`src/rtl/ad_scan_seq.sv`:
```
// Channel-scanning sequencer for the external serial ADC: per channel it settles the mux,
// pulses CNVST, waits on BUSY, shifts the result in MSB first and publishes it with a strobe.
module ad_scan_seq #(
  parameter int NUM_CH     = 16,
  parameter int DATA_W     = 16,
  parameter int SETTLE_CYC = 20,
  parameter int CNV_CYC    = 3,
  parameter int SCLK_HALF  = 2,
  parameter int BUSY_TMO   = 255
) (
  input  logic              SYSCLK,
  input  logic              RESET,
  input  logic              SCAN_EN,
  input  logic              AD_BUSY,
  input  logic              AD_SDOUT,
  output logic              AD_CNVST,
  output logic              AD_SCLK,
  output logic [2:0]        AD_MUX,
  output logic              AD_SEL,
  output logic [DATA_W-1:0] DATA_OUT,
  output logic [3:0]        CH_OUT,
  output logic              DATA_VALID,
  output logic              SCAN_DONE,
  output logic              TMO_ERR
);

  typedef enum logic [2:0] {IDLE, SETTLE, CONVST, WAIT_BUSY, SHIFT, STORE} state_t;

  localparam int MAX_A = (SETTLE_CYC > CNV_CYC) ? SETTLE_CYC : CNV_CYC;
  localparam int MAX_B = (BUSY_TMO > SCLK_HALF) ? BUSY_TMO : SCLK_HALF;
  localparam int MAX_C = (MAX_A > MAX_B) ? MAX_A : MAX_B;
  localparam int CNT_W = ($clog2(MAX_C + 1) < 2) ? 2 : $clog2(MAX_C + 1);
  localparam int BIT_W = $clog2(DATA_W + 1);

  localparam logic [CNT_W-1:0] SETTLE_LAST = CNT_W'(SETTLE_CYC - 1);
  localparam logic [CNT_W-1:0] CNV_LAST    = CNT_W'(CNV_CYC - 1);
  localparam logic [CNT_W-1:0] BUSY_LAST   = CNT_W'(BUSY_TMO - 1);
  localparam logic [CNT_W-1:0] HALF_LAST   = CNT_W'(SCLK_HALF - 1);
  localparam logic [CNT_W-1:0] BUSY_IGN    = CNT_W'(2);
  localparam logic [BIT_W-1:0] BIT_LAST    = BIT_W'(DATA_W - 1);
  localparam logic [3:0]       CH_LAST     = 4'(NUM_CH - 1);

  state_t              state, state_nx;
  logic [CNT_W-1:0]    cnt;
  logic                phase;
  logic [BIT_W-1:0]    bcnt;
  logic [DATA_W-1:0]   sr;
  logic [3:0]          ch;
  logic                discard;
  logic                half_end, busy_done, busy_tmo, shift_done;

  always_comb begin
    half_end   = (cnt == HALF_LAST);
    // BUSY is ignored for the first two wait cycles to cover the ADC's rise latency
    busy_done  = (state == WAIT_BUSY) && (cnt >= BUSY_IGN) && !AD_BUSY;
    busy_tmo   = (state == WAIT_BUSY) && (cnt == BUSY_LAST) && !busy_done;
    shift_done = (state == SHIFT) && half_end && phase && (bcnt == BIT_LAST);
  end

  always_ff @(posedge SYSCLK or posedge RESET) begin
    if (RESET) state <= IDLE;
    else       state <= state_nx;
  end

  always_comb begin
    state_nx = state;
    unique case (state)
      IDLE:      if (SCAN_EN) state_nx = SETTLE;
      SETTLE:    if (cnt == SETTLE_LAST) state_nx = CONVST;
      CONVST:    if (cnt == CNV_LAST) state_nx = WAIT_BUSY;
      WAIT_BUSY: if (busy_done) state_nx = SHIFT;
                 else if (busy_tmo) state_nx = STORE;
      SHIFT:     if (shift_done) state_nx = STORE;
      STORE:     state_nx = SCAN_EN ? SETTLE : IDLE;
      default:   state_nx = IDLE;
    endcase
  end

  always_comb begin
    AD_CNVST = (state == CONVST);
    AD_SCLK  = (state == SHIFT) && phase;
    AD_MUX   = ch[2:0];
    AD_SEL   = ch[3];
  end

  // One counter serves every state; in SHIFT it times half-periods of AD_SCLK
  always_ff @(posedge SYSCLK or posedge RESET) begin
    if (RESET) begin
      cnt     <= '0;
      phase   <= 1'b0;
      bcnt    <= '0;
      sr      <= '0;
      ch      <= '0;
      discard <= 1'b0;
    end else begin
      if (state_nx != state) begin
        cnt   <= '0;
        phase <= 1'b0;
        bcnt  <= '0;
      end else if ((state == SHIFT) && half_end) begin
        cnt   <= '0;
        phase <= ~phase;
        if (phase) bcnt <= bcnt + 1'b1;
      end else begin
        cnt <= cnt + 1'b1;
      end
      if ((state == SHIFT) && half_end && !phase) sr <= {sr[DATA_W-2:0], AD_SDOUT};
      if (busy_tmo)            discard <= 1'b1;
      else if (state == STORE) discard <= 1'b0;
      if (state == STORE) ch <= (ch == CH_LAST) ? 4'd0 : ch + 4'd1;
    end
  end

  // Published outputs update together, so the strobe lines up with the new sample
  always_ff @(posedge SYSCLK or posedge RESET) begin
    if (RESET) begin
      DATA_OUT   <= '0;
      CH_OUT     <= '0;
      DATA_VALID <= 1'b0;
      SCAN_DONE  <= 1'b0;
      TMO_ERR    <= 1'b0;
    end else begin
      DATA_VALID <= 1'b0;
      SCAN_DONE  <= 1'b0;
      if ((state == STORE) && !discard) begin
        DATA_OUT   <= sr;
        CH_OUT     <= ch;
        DATA_VALID <= 1'b1;
        SCAN_DONE  <= (ch == CH_LAST);
      end
      if (busy_tmo) TMO_ERR <= 1'b1;
    end
  end

endmodule
```
`config.mk`:
```
export PLATFORM = ihp-sg13g2
export DESIGN_NAME = ad_scan_seq
export DESIGN_NICKNAME = d
export VERILOG_FILES = /design/src/rtl/ad_scan_seq.sv
export SDC_FILE = /design/constraint.sdc
export NUM_CORES = 1
export LEC_CHECK = 0
export ABC_AREA = 0
export ABC_CLOCK_PERIOD_IN_PS = 3000
export BUFFER_PORTS_ARGS = -buffer_cell sg13g2_buf_2
export CAP_MARGIN = 20
export CORE_MARGIN = 20
export CORE_UTILIZATION = 60
export DETAILED_ROUTE_END_ITERATION = 8
export HOLD_SLACK_MARGIN = 0.06
export PLACE_DENSITY = 0.88
export SLEW_MARGIN = 20
export SYNTH_ARGS = -nofsm -noshare
export SYNTH_HDL_FRONTEND = slang
export SYNTH_SLANG_ARGS = --single-unit
```
`constraint.sdc`:
```
create_clock -name SYSCLK -period 3 [get_ports SYSCLK]
set_input_delay 0.3 -clock SYSCLK [delete_from_list [all_inputs] [get_ports SYSCLK]]
set_output_delay 0.3 -clock SYSCLK [all_outputs]
set_load 0.02 [all_outputs]
```
# == Word level (Yosys, flattened, before mapping) ==
# Cells that the tools add are included.
# classes
mux,20
add_sub_neg,3
bitwise,1
n_reduce_logical,19
eq_ne,12
order_cmp,1
# ops
operator,n
3-bit 2-to-1 mux,6
3-bit one-hot mux with 6 select lines,1
8-bit 2-to-1 mux,2
5-bit 2-to-1 mux,3
1-bit logical AND,10
"8-bit by 1-bit adder with 8-bit output, second input constant",1
"8-bit by 1-bit equality test with 1-bit output, second input constant",1
"8-bit by 2-bit equality test with 1-bit output, second input constant",1
"8-bit by 5-bit equality test with 1-bit output, second input constant",1
"8-bit equality test, second input constant",1
"8-bit by 2-bit >= comparator with 1-bit output, second input constant",1
1-bit 2-to-1 mux,7
"3-bit by 2-bit equality test with 1-bit output, second input constant",2
"3-bit equality test, second input constant",2
2-bit nonzero test,3
"5-bit by 1-bit adder with 5-bit output, second input constant",1
"5-bit by 4-bit equality test with 1-bit output, second input constant",1
"4-bit by 1-bit adder with 4-bit output, second input constant",1
"4-bit equality test, second input constant",1
1-bit zero test,4
4-bit 2-to-1 mux,1
"3-bit by 1-bit equality test with 1-bit output, second input constant",1
3-bit zero test,1
3-bit != test,1
other kinds (2),2
# word_totals
regBits,61

# == Longest topological paths before layout ==
# Gate-level depths: netlist of the first run.
# logic_depth
ltp_word,11
ltp_mapped,6

# == Worst setup path after synthesis of the first run ==
# Ideal clock, no wire load.
# synth_timing
kind,reg-to-reg
start,register state[0]
end,register sr[15]
n_path_buf,1
path_stages_with_launch,7
setup_time_ns,0.122
setup_slack_ns,1.717
arrival_ns,1.161
t_required_ns,2.878
cell_sequence,dfrbpq_1 > nor2_1 > and2_1 > nand4_1 > nor2_2 > buf_8 > mux2_1
# synth_via
elab_chain_len,3
# synth_lines
element,line_no,rtl
start: declaration,43,"state_t state, state_nx;"
start signal: assignment,62,else state <= state_nx;
3-bit equality test,107,"if ((state == SHIFT) && half_end && !phase) sr <= {sr[DATA_W-2:0], AD_SDOUT};"
1-bit logical AND (2 in a row),107,
end signal: assignment,107,
end: declaration,47,logic [DATA_W-1:0] sr;
# No other way between the ends.
# A chain may end at the register's enable or synchronous reset.

# == Worst setup path in the final report of the first run ==
# layout_timing
start,register state[0]
end,register DATA_OUT[12]
# layout_via
elab_chain_len,2
# layout_lines
element,line_no,rtl
3-bit equality test,125,if ((state == STORE) && !discard) begin
1-bit logical AND,125,
end signal: assignment,126,DATA_OUT <= sr;
end: declaration,20,"output logic [DATA_W-1:0] DATA_OUT,"
# No other way between the ends.

==> run summary, run 1 <==
Setup repair after global routing left no endpoint under its margin. The worst-case clock buffer depth came out at 2. In this run the count of I/O pins placed on the die edge is 34. The placement-stage cell area came out at 0.005084 mm^2. The measured slew at the worst slew-check pin is 0.3978 ns.

The netlist uses 29 different library cells. Timing analysis after detailed placement gives a worst setup slack of 1.372 ns. The layout net count is 274. The final routed wirelength across all metal layers is 6641 um. The post-layout minimum cycle time is 1.675 ns. The maximum fanout along the worst path came out at 8.

For this design, the CTS-stage hold fixing added 0 buffers. The total overflow left after global routing is 0. The detailed-route DRC error count is 0.

The maximum resistive drop on vdd is 3.324 mV. The detailed router finished its first iteration with 54 violations. The clock tree skew after final layout is 0.003701 ns.

The post-route setup TNS is 0 ns. In this run the power density over the cells is 391.3 mW/mm^2. The final instance area is 0.005492 mm^2. CTS placed an instance of sg13g2_buf_4 at the clock tree root.

The global placer's final weighted congestion is 0.4701. The repair_antennas step left the layout with diodes totalling 0. The kind of critical path is flop to flop. The final count of hold timing violations came out at 0. Once layout is complete, the utilization of the core stands at 74.78%.

The library cell used most frequently in the layout, excluding fill and tap cells, is sg13g2_dfrbpq_1. Headroom to the max-slew limit came out at 84.13%. The fraction of layout cells with a size suffix above 1 came out at 22.96%. The final antenna-violating net count is 0. The inserted tap cell count came out at 0.

The final reports fail on max-fanout violations. The x dimension of the die came out at 128.8 um. The number of rows created at floorplan is 22. The initial utilization of the core area, before any placement, comes to 64.45%. The clock drives 61 sinks.

The synthesis warning total is 1. The post-CTS setup buffer count came out at 0. The post-synth net total is 213. After layout, the worst path uses 55.83% of the clock period. Global routing used 5.982% of the available tracks across all layers. By area the synthesized netlist is led by sg13g2_dfrbpq_1, sg13g2_mux2_1, sg13g2_xnor2_1. The die height came out at 128.8 um. Dividing the detail-routed wire length by the instance count gives 24.60 um. At the later pin of the worst-skew pair, clock insertion delay measures 0.32 ns. Setup violations remaining at the end of the flow were counted as 0. The leakage power of the design is 158.3 nW.

The cell type with the largest total area after synthesis is sg13g2_dfrbpq_1. The first-pass GRT wire length came out at 10,480 um. The flow ran to the end, but the final reports show violations.

The final count of pins violating max slew came out at 0. The area overhead of the layout relative to synthesis came out at 16.02%. The number of optimization iterations in the first detailed-route pass is 4. STA classifies the critical path startpoint as a flop. The data required time at the worst endpoint came out at 3.20 ns. The number of buffers created by CTS came out at 17.

The quantity of gates resized following cts is 0. The clock transition at the registers of the reported paths is 0.03 ns. Across all hold checks on the routed design, the worst slack comes to 0.1917 ns. Sequential elements use 63.13% of the synthesized area. The via total after detailed routing came out at 1,607. The area of the mapped netlist is 0.004734 mm^2. Port buffering added 33 buffers. The floorplan die area came out at 0.01660 mm^2. In the synthesized netlist, the number of instances is 208.

The number of storage elements in the synthesis netlist came out at 61. The core box area came out at 0.007345 mm^2. The average vias per placed instance is 5.952. The half-perimeter wire length after detailed placement came out at 4837 um.

The mean instance size in the synthesized netlist is 22.76 um^2. The initial antenna violation count came to 0. The achievable frequency is 597.0 MHz.

STA classifies the critical path endpoint as a flop. At the worst endpoint, the arrival time is 1.88 ns. The maximum number of pins on one net before global-route repair is 17. In this run the worst hold path is classified as input pin to flop. The final setup slack of the worst path is 1.325 ns.

The CTS tree is done. The share of synthesized area in the top cell type comes to 63.13%. In the layout the commonest cells are sg13g2_dfrbpq_1, sg13g2_buf_2, sg13g2_mux2_1. The H-tree level count came out at 4.

The max-fanout violation count came out at 1. The max-capacitance violation count is 0. The number of global-route vias before repair is 1,709.
cell type report:
type | instances | area, um^2
Clock buffer | 17 | 391.9
Clock inverter | 3 | 16.33
Fill cell | 283 | 1853
Inverter | 5 | 27.22
Multi-Input combinational cell | 137 | 1666
Sequential cell | 61 | 2988
Timing Repair Buffer | 47 | 402.8
final timing paths:
| kind | slack, ns | startpoint | to | cells after the start |
|---|---|---|---|---|
| max | 1.33 | state[0]$_DFF_PP0_ | DATA_OUT[12]$_DFFE_PP0P_ | 6 |
| min | 0.19 | AD_SDOUT | sr[0]$_DFFE_PP0P_ | 2 |
| max reg2reg | 1.33 | state[0]$_DFF_PP0_ | DATA_OUT[12]$_DFFE_PP0P_ | 6 |
| min reg2reg | 0.28 | bcnt[4]$_DFFE_PP0P_ | bcnt[4]$_DFFE_PP0P_ | 2 |
| max in group asynchronous | 1.94 | RESET | cnt[0]$_DFF_PP0_ | 5 |
| min in group asynchronous | 0.31 | RESET | bcnt[1]$_DFFE_PP0P_ | 2 |
registers in the layout, summed over array words and instances (netlist names):
name,count
CH_OUT,4
DATA_OUT,16
DATA_VALID,1
SCAN_DONE,1
TMO_ERR,1
bcnt,5
ch,4
cnt,8
discard,1
phase,1
sr,16
state,3
routing by layer:
layer	vias to the layer above	track usage (%)	wire [um]
Metal4	0	0	43
Metal1	889	-	-
Metal2	703	15.06	3793
Metal3	15	9.516	2804
Metal5	-	0	0
power breakdown:
group | internal (mW) | switching, mW
Clock | 0.403 | 0.215
Combinational | 0.114 | 0.150
Sequential | 1.21 | 0.0562
Total | 1.73 | 0.420
synth_stat cells:
| cell | instances |
|---|---|
| sg13g2_or3_2 | 1 |
| sg13g2_nor4_1 | 2 |
| sg13g2_or2_1 | 1 |
| sg13g2_inv_1 | 5 |
| sg13g2_nor2_1 | 16 |
| sg13g2_nor2_2 | 1 |
| sg13g2_nor2b_1 | 4 |
| sg13g2_buf_8 | 1 |
| sg13g2_mux2_1 | 30 |
| sg13g2_dfrbpq_1 | 61 |
| sg13g2_nand2b_1 | 7 |
| sg13g2_or3_1 | 1 |
| sg13g2_nor3_1 | 4 |
| sg13g2_a21oi_1 | 4 |
| sg13g2_a21o_1 | 2 |
| sg13g2_buf_1 | 4 |
| sg13g2_nor2b_2 | 1 |
| sg13g2_nand2_1 | 12 |
| sg13g2_or4_1 | 1 |
| sg13g2_and3_1 | 1 |
| sg13g2_nor3_2 | 1 |
| sg13g2_and2_2 | 1 |
| sg13g2_and2_1 | 6 |
| sg13g2_xnor2_1 | 11 |
| sg13g2_nand3_1 | 7 |
| sg13g2_mux2_2 | 6 |
| sg13g2_xor2_1 | 3 |
| sg13g2_nand4_1 | 9 |
| sg13g2_o21ai_1 | 5 |
worst max-delay path, stage by stage, from the launching register on:
cell and delay [ns]:
sg13g2_dfrbpq_1 0.25, sg13g2_nor2b_1 0.15, sg13g2_nand2_1 0.13, sg13g2_nor2_1 0.34
sg13g2_buf_2 0.23, sg13g2_buf_1 0.24, sg13g2_mux2_1 0.22
metrics by stage:
| stage | power (mW) | std cells |
|---|---|---|
| floorplan | 1.468 | 208 |
| global placement | 1.536 | 250 |
| detailed placement | 1.543 | 250 |
| global route | 2.229 | 270 |
| finish | 2.149 | 270 |
| CTS | 2.166 | 270 |
kinds of logic after synthesis:
logic type / Yosys count / share of synthesized area [%]
compound gates: 11 / 2.261
mux: 36 / 14.03
xor+xnor: 14 / 4.293
simple gates: 76 / 14.60
flops: 61 / 63.13
buf+inv: 10 / 1.686
No activity file was read; power rests on OpenSTA's default activity.
==> run 2, diff against run 1 <==
==> config.mk (replaced) <==
export PLATFORM = ihp-sg13g2
export DESIGN_NAME = ad_scan_seq
export DESIGN_NICKNAME = d
export VERILOG_FILES = /design/src/rtl/ad_scan_seq.sv
export SDC_FILE = /design/constraint.sdc
export NUM_CORES = 1
export LEC_CHECK = 0
export ABC_AREA = 1
export ABC_CLOCK_PERIOD_IN_PS = 1500
export BUFFER_PORTS_ARGS = -buffer_cell sg13g2_buf_2
export CAP_MARGIN = 20
export CORE_MARGIN = 20
export CORE_UTILIZATION = 52
export DETAILED_ROUTE_END_ITERATION = 8
export HOLD_SLACK_MARGIN = 0.06
export PLACE_DENSITY = 0.81
export SLEW_MARGIN = 20
export SYNTH_ARGS = -nofsm -noshare
export SYNTH_HDL_FRONTEND = slang
export SYNTH_SLANG_ARGS = --single-unit
==> constraint.sdc (replaced) <==
create_clock -name SYSCLK -period 1.5 [get_ports SYSCLK]
set_input_delay 0.15 -clock SYSCLK [delete_from_list [all_inputs] [get_ports SYSCLK]]
set_output_delay 0.15 -clock SYSCLK [all_outputs]
set_load 0.02 [all_outputs]
==> run 2 against run 1 <==
  * The run still ends with max-fanout violations unresolved
  * Sequential share of layout area shrank 2.4 points
  * Clock-buffer cell count unchanged
  * Sequential cell count is the same
  * Hold slack lost 0.066 ns
  * Synthesized cell count up 40%
  * Final cell count grew 33%
  * Routed wire length is 10% higher
  * Global-route usage is 0.23 points lower
  * Fmax is 31% higher
  * Final area up 4.6%
  * Clock power is 100% higher
  * Largest cell class unchanged
  * Largest power group unchanged
==> run summary, run 2 <==
The count of nets left with antenna violations once routing finished came out at 0. The TritonCTS sink count came out at 61. The number of port buffers came out at 33.

Detailed routing placed a total of 86 um of wire on Metal4. The fraction of layout cells with a size suffix above 1 came out at 22.07%. The worst hold path belongs to the class input pin to async pin. The sum of routed wire segments on Metal2 came out at 4327 um. The effective utilization at floorplan came out at 53.99%. The area of the mapped netlist came out at 0.004971 mm^2. The number of global-route vias before repair is 2,014. The worst register-to-register path begins at state[2]$_DFF_PP0_. The post-CTS setup buffer count came out at 0. The routed length per placed instance came out at 20.44 um. The max-capacitance violation count is 0. The cell with the largest stage delay on the worst path is sg13g2_dfrbpq_1. The element type at the critical path end is a flop. The die height came out at 137.8 um.

The post-layout minimum cycle time is 1.279 ns. The finished layout holds 358 standard cells, fillers aside. Setup repair after global routing left no endpoint under its margin. In the final layout, the registers with the most flip-flops are DATA_OUT: 16 flops, sr: 16 flops, cnt: 8 flops. The detailed router's first-iteration violation count is 130.

TritonCTS built the clock tree. The worst path uses 85.24% of the clock period. Buffers inserted during clock tree synthesis total 17. The power per unit of standard cell area is 876.9 mW/mm^2. The via total after detailed routing came out at 1,992. The area overhead of the layout relative to synthesis came out at 15.58%. The H-tree level count came out at 4. The measured slew at the worst slew-check pin came out at 0.2040 ns.

The root buffer cell chosen for the clock tree is sg13g2_buf_4. The number of setup violations in the final report is 0. The layout net count came out at 362. After floorplanning, the core was sized to cover 0.009208 mm^2. The clock latency of the later-clocked register in the worst-skew pair is 0.33 ns. The worst setup path is launched from a flop. The checks that failed: max-fanout violations. The kind of critical path is flop to flop. The mean instance size in the synthesized netlist came out at 17.08 um^2. The analysis attributes to cell leakage a power of 249.7 nW. The number of top-level pins came out at 34. The maximum resistive drop on vdd came out at 5.473 mV.

The endpoint of the lowest-slack register-to-register path is DATA_OUT[6]$_DFFE_PP0P_. The number of placed instances, taps included came out at 337. The initial antenna violation count is 0. On the final layout, the worst clock skew is 0.003360 ns.

The first detailed-routing pass took 5 iterations. The global placer's final weighted congestion is 0.5121. The main flop type after synthesis is sg13g2_dfrbpq_1. Fill cells in the final layout number 473.

Data on the critical path is required at its endpoint by 1.69 ns. The worst-case clock buffer depth came out at 2. Counting cells, the worst reg-to-reg path comes to 6. The synthesis warning total is 1. The maximum number of pins on one net before global-route repair came out at 17. The proportion of netlist area held by the largest area contributor is 60.11%. The maximum fanout along the worst path is 8. Tap insertion was completed with 0 tapcells.

The highest cell delay on the worst timing path came out at 0.25 ns. The final count of pins violating max slew was 0. STA puts the critical path data arrival time at 1.47 ns.

The final count of hold timing violations came out at 0. sg13g2_dfrbpq_1 is the most common cell in the netlist. The library cell used most frequently in the layout, excluding fill and tap cells, is sg13g2_dfrbpq_1. The half-perimeter wire length after detailed placement came out at 5653 um. The portion of the post-synthesis area used by sequential elements came out at 60.11%. The number of hold-repair buffers added at the cts stage is 1.

The top cell types in the final layout, fill and taps aside, are sg13g2_dfrbpq_1, sg13g2_nand2_1, sg13g2_inv_1. The first-pass GRT wire length came out at 12,160 um. The die covers 0.01898 mm^2. Walking the worst path, the cells encountered are nand3_1 -> nor2_1 -> buf_1 -> buf_1 -> nor2_1 -> a21oi_1. The clock transition at the registers of the reported paths is 0.03 ns.

Wires add up to 7316 um. For this run, design rule violations remaining after detail routing come to 0. The run finished, with violations left. The total global routing overflow came out at 0. The post-synth net total is 296.

The max-fanout violation count came out at 1. The number of storage elements in the synthesis netlist came out at 61. The number of rows created at floorplan is 25.

The overall track demand over capacity in global routing is 5.756%. The cell count after synthesis is 291. In the synthesized netlist, the cells that appear most often are sg13g2_dfrbpq_1, sg13g2_nand2_1, sg13g2_inv_1. The antenna diode count came out at 0.

The average vias per placed instance came out at 5.564. In this run, distinct cell masters in the synthesized netlist total 24. Post-CTS repair changed the size of 0 cells. The setup check on the worst reg-to-reg path leaves a slack of 0.22 ns.

In the detailed route, the total length drawn on Metal3 is 2903 um. In the final timing run, aggregate negative setup slack is 0 ns. The largest total area in the synthesized netlist belongs to sg13g2_dfrbpq_1.

After synthesis, the cell types taking the most area are sg13g2_dfrbpq_1, sg13g2_nand2_1, sg13g2_nor2_1. From left edge to right edge, the die measures 137.8 um. The remaining max-slew budget at the tightest pin came out at 91.86%. The achievable frequency is 782.1 MHz.
[run 2: changes by cell type after synthesis, moves of 4 or more]
cell and change:
sg13g2_nand3_1 +4, sg13g2_nand2_2 +4, sg13g2_mux2_2 -6, sg13g2_o21ai_1 +16, sg13g2_inv_1 +32, sg13g2_buf_1 -4
sg13g2_nor2_2 +15, sg13g2_mux2_1 -29, sg13g2_and2_1 -6, sg13g2_nand2_1 +32, sg13g2_nor2_1 +17, sg13g2_buf_4 +5
sg13g2_nand4_1 -8, sg13g2_a21oi_1 +14
[run 2: critical path: cells and delay by family (launching register included)]
family	cells	cell delay, ns
buf+inv	2	0.38
flops	1	0.25
simple gates	3	0.44
compound gates	1	0.09
[run 2: layout make-up]
class                   count  area [um^2]  share of cell area [%]
clock inverters             3        16.33                  0.2842
repair buffers             55        480.8                   8.368
inverters                  40        223.2                   3.884
multi-input cells         182         1646                   28.64
clock buffers              17        391.9                   6.820
flip-flops and latches     61         2988                   52.01
[run 2: through the flow]
step	util [%]	area, um^2	hold slack (ns)	total power [mW]	worst slack [ns]
final	62.40	5746	0.1253	5.039	0.2215
after global routing	62.40	5746	0.1386	5.272	0.02899
after CTS	62.40	5746	0.1202	5.092	0.1899
after detailed placement	57.79	5322	0.2771	3.838	0.2156
after global placement	57.79	5322	0.2762	3.802	0.3061
after floorplan	-	4971	0.2641	3.509	0.07171
[run 2: where the power goes]
group | total, mW | switching [mW] | internal, mW
clock | 1.24 | 0.433 | 0.807
sequential | 2.84 | 0.143 | 2.70
combinational | 0.959 | 0.582 | 0.376
[run 2: cell families after synthesis]
group | after synthesis | share of synthesized area, %
multiplexers | 1 | 0.3650
XOR/XNOR | 11 | 3.212
AO/OA/AOI/OAI | 41 | 7.628
flip-flops | 61 | 60.11
AND/OR/NAND/NOR | 129 | 21.90
buffers and inverters | 48 | 6.788
[run 2: how the worst max path moves through the flow]
stage | from | end | slack, ns | cells past startpoint
after floorplan | RESET | CH_OUT[0]$_DFFE_PP0P_ | 0.07 | 1
after global placement | state[0]$_DFF_PP0_ | sr[11]$_DFFE_PP0P_ | 0.31 | 8
after detailed placement | state[2]$_DFF_PP0_ | DATA_OUT[6]$_DFFE_PP0P_ | 0.22 | 6
after CTS | state[2]$_DFF_PP0_ | DATA_OUT[6]$_DFFE_PP0P_ | 0.19 | 6
after global routing | state[2]$_DFF_PP0_ | DATA_OUT[6]$_DFFE_PP0P_ | 0.03 | 6
final | state[2]$_DFF_PP0_ | DATA_OUT[6]$_DFFE_PP0P_ | 0.22 | 6
[run 2: metal layers]
layer / up-vias / track usage (%) / part of all wire (%)
Metal4: 0 / 0 / 1.2
Metal5: - / 0 / 0
Metal2: 859 / 15.74 / 59
Metal1: 1107 / - / -
Metal3: 26 / 8.234 / 40
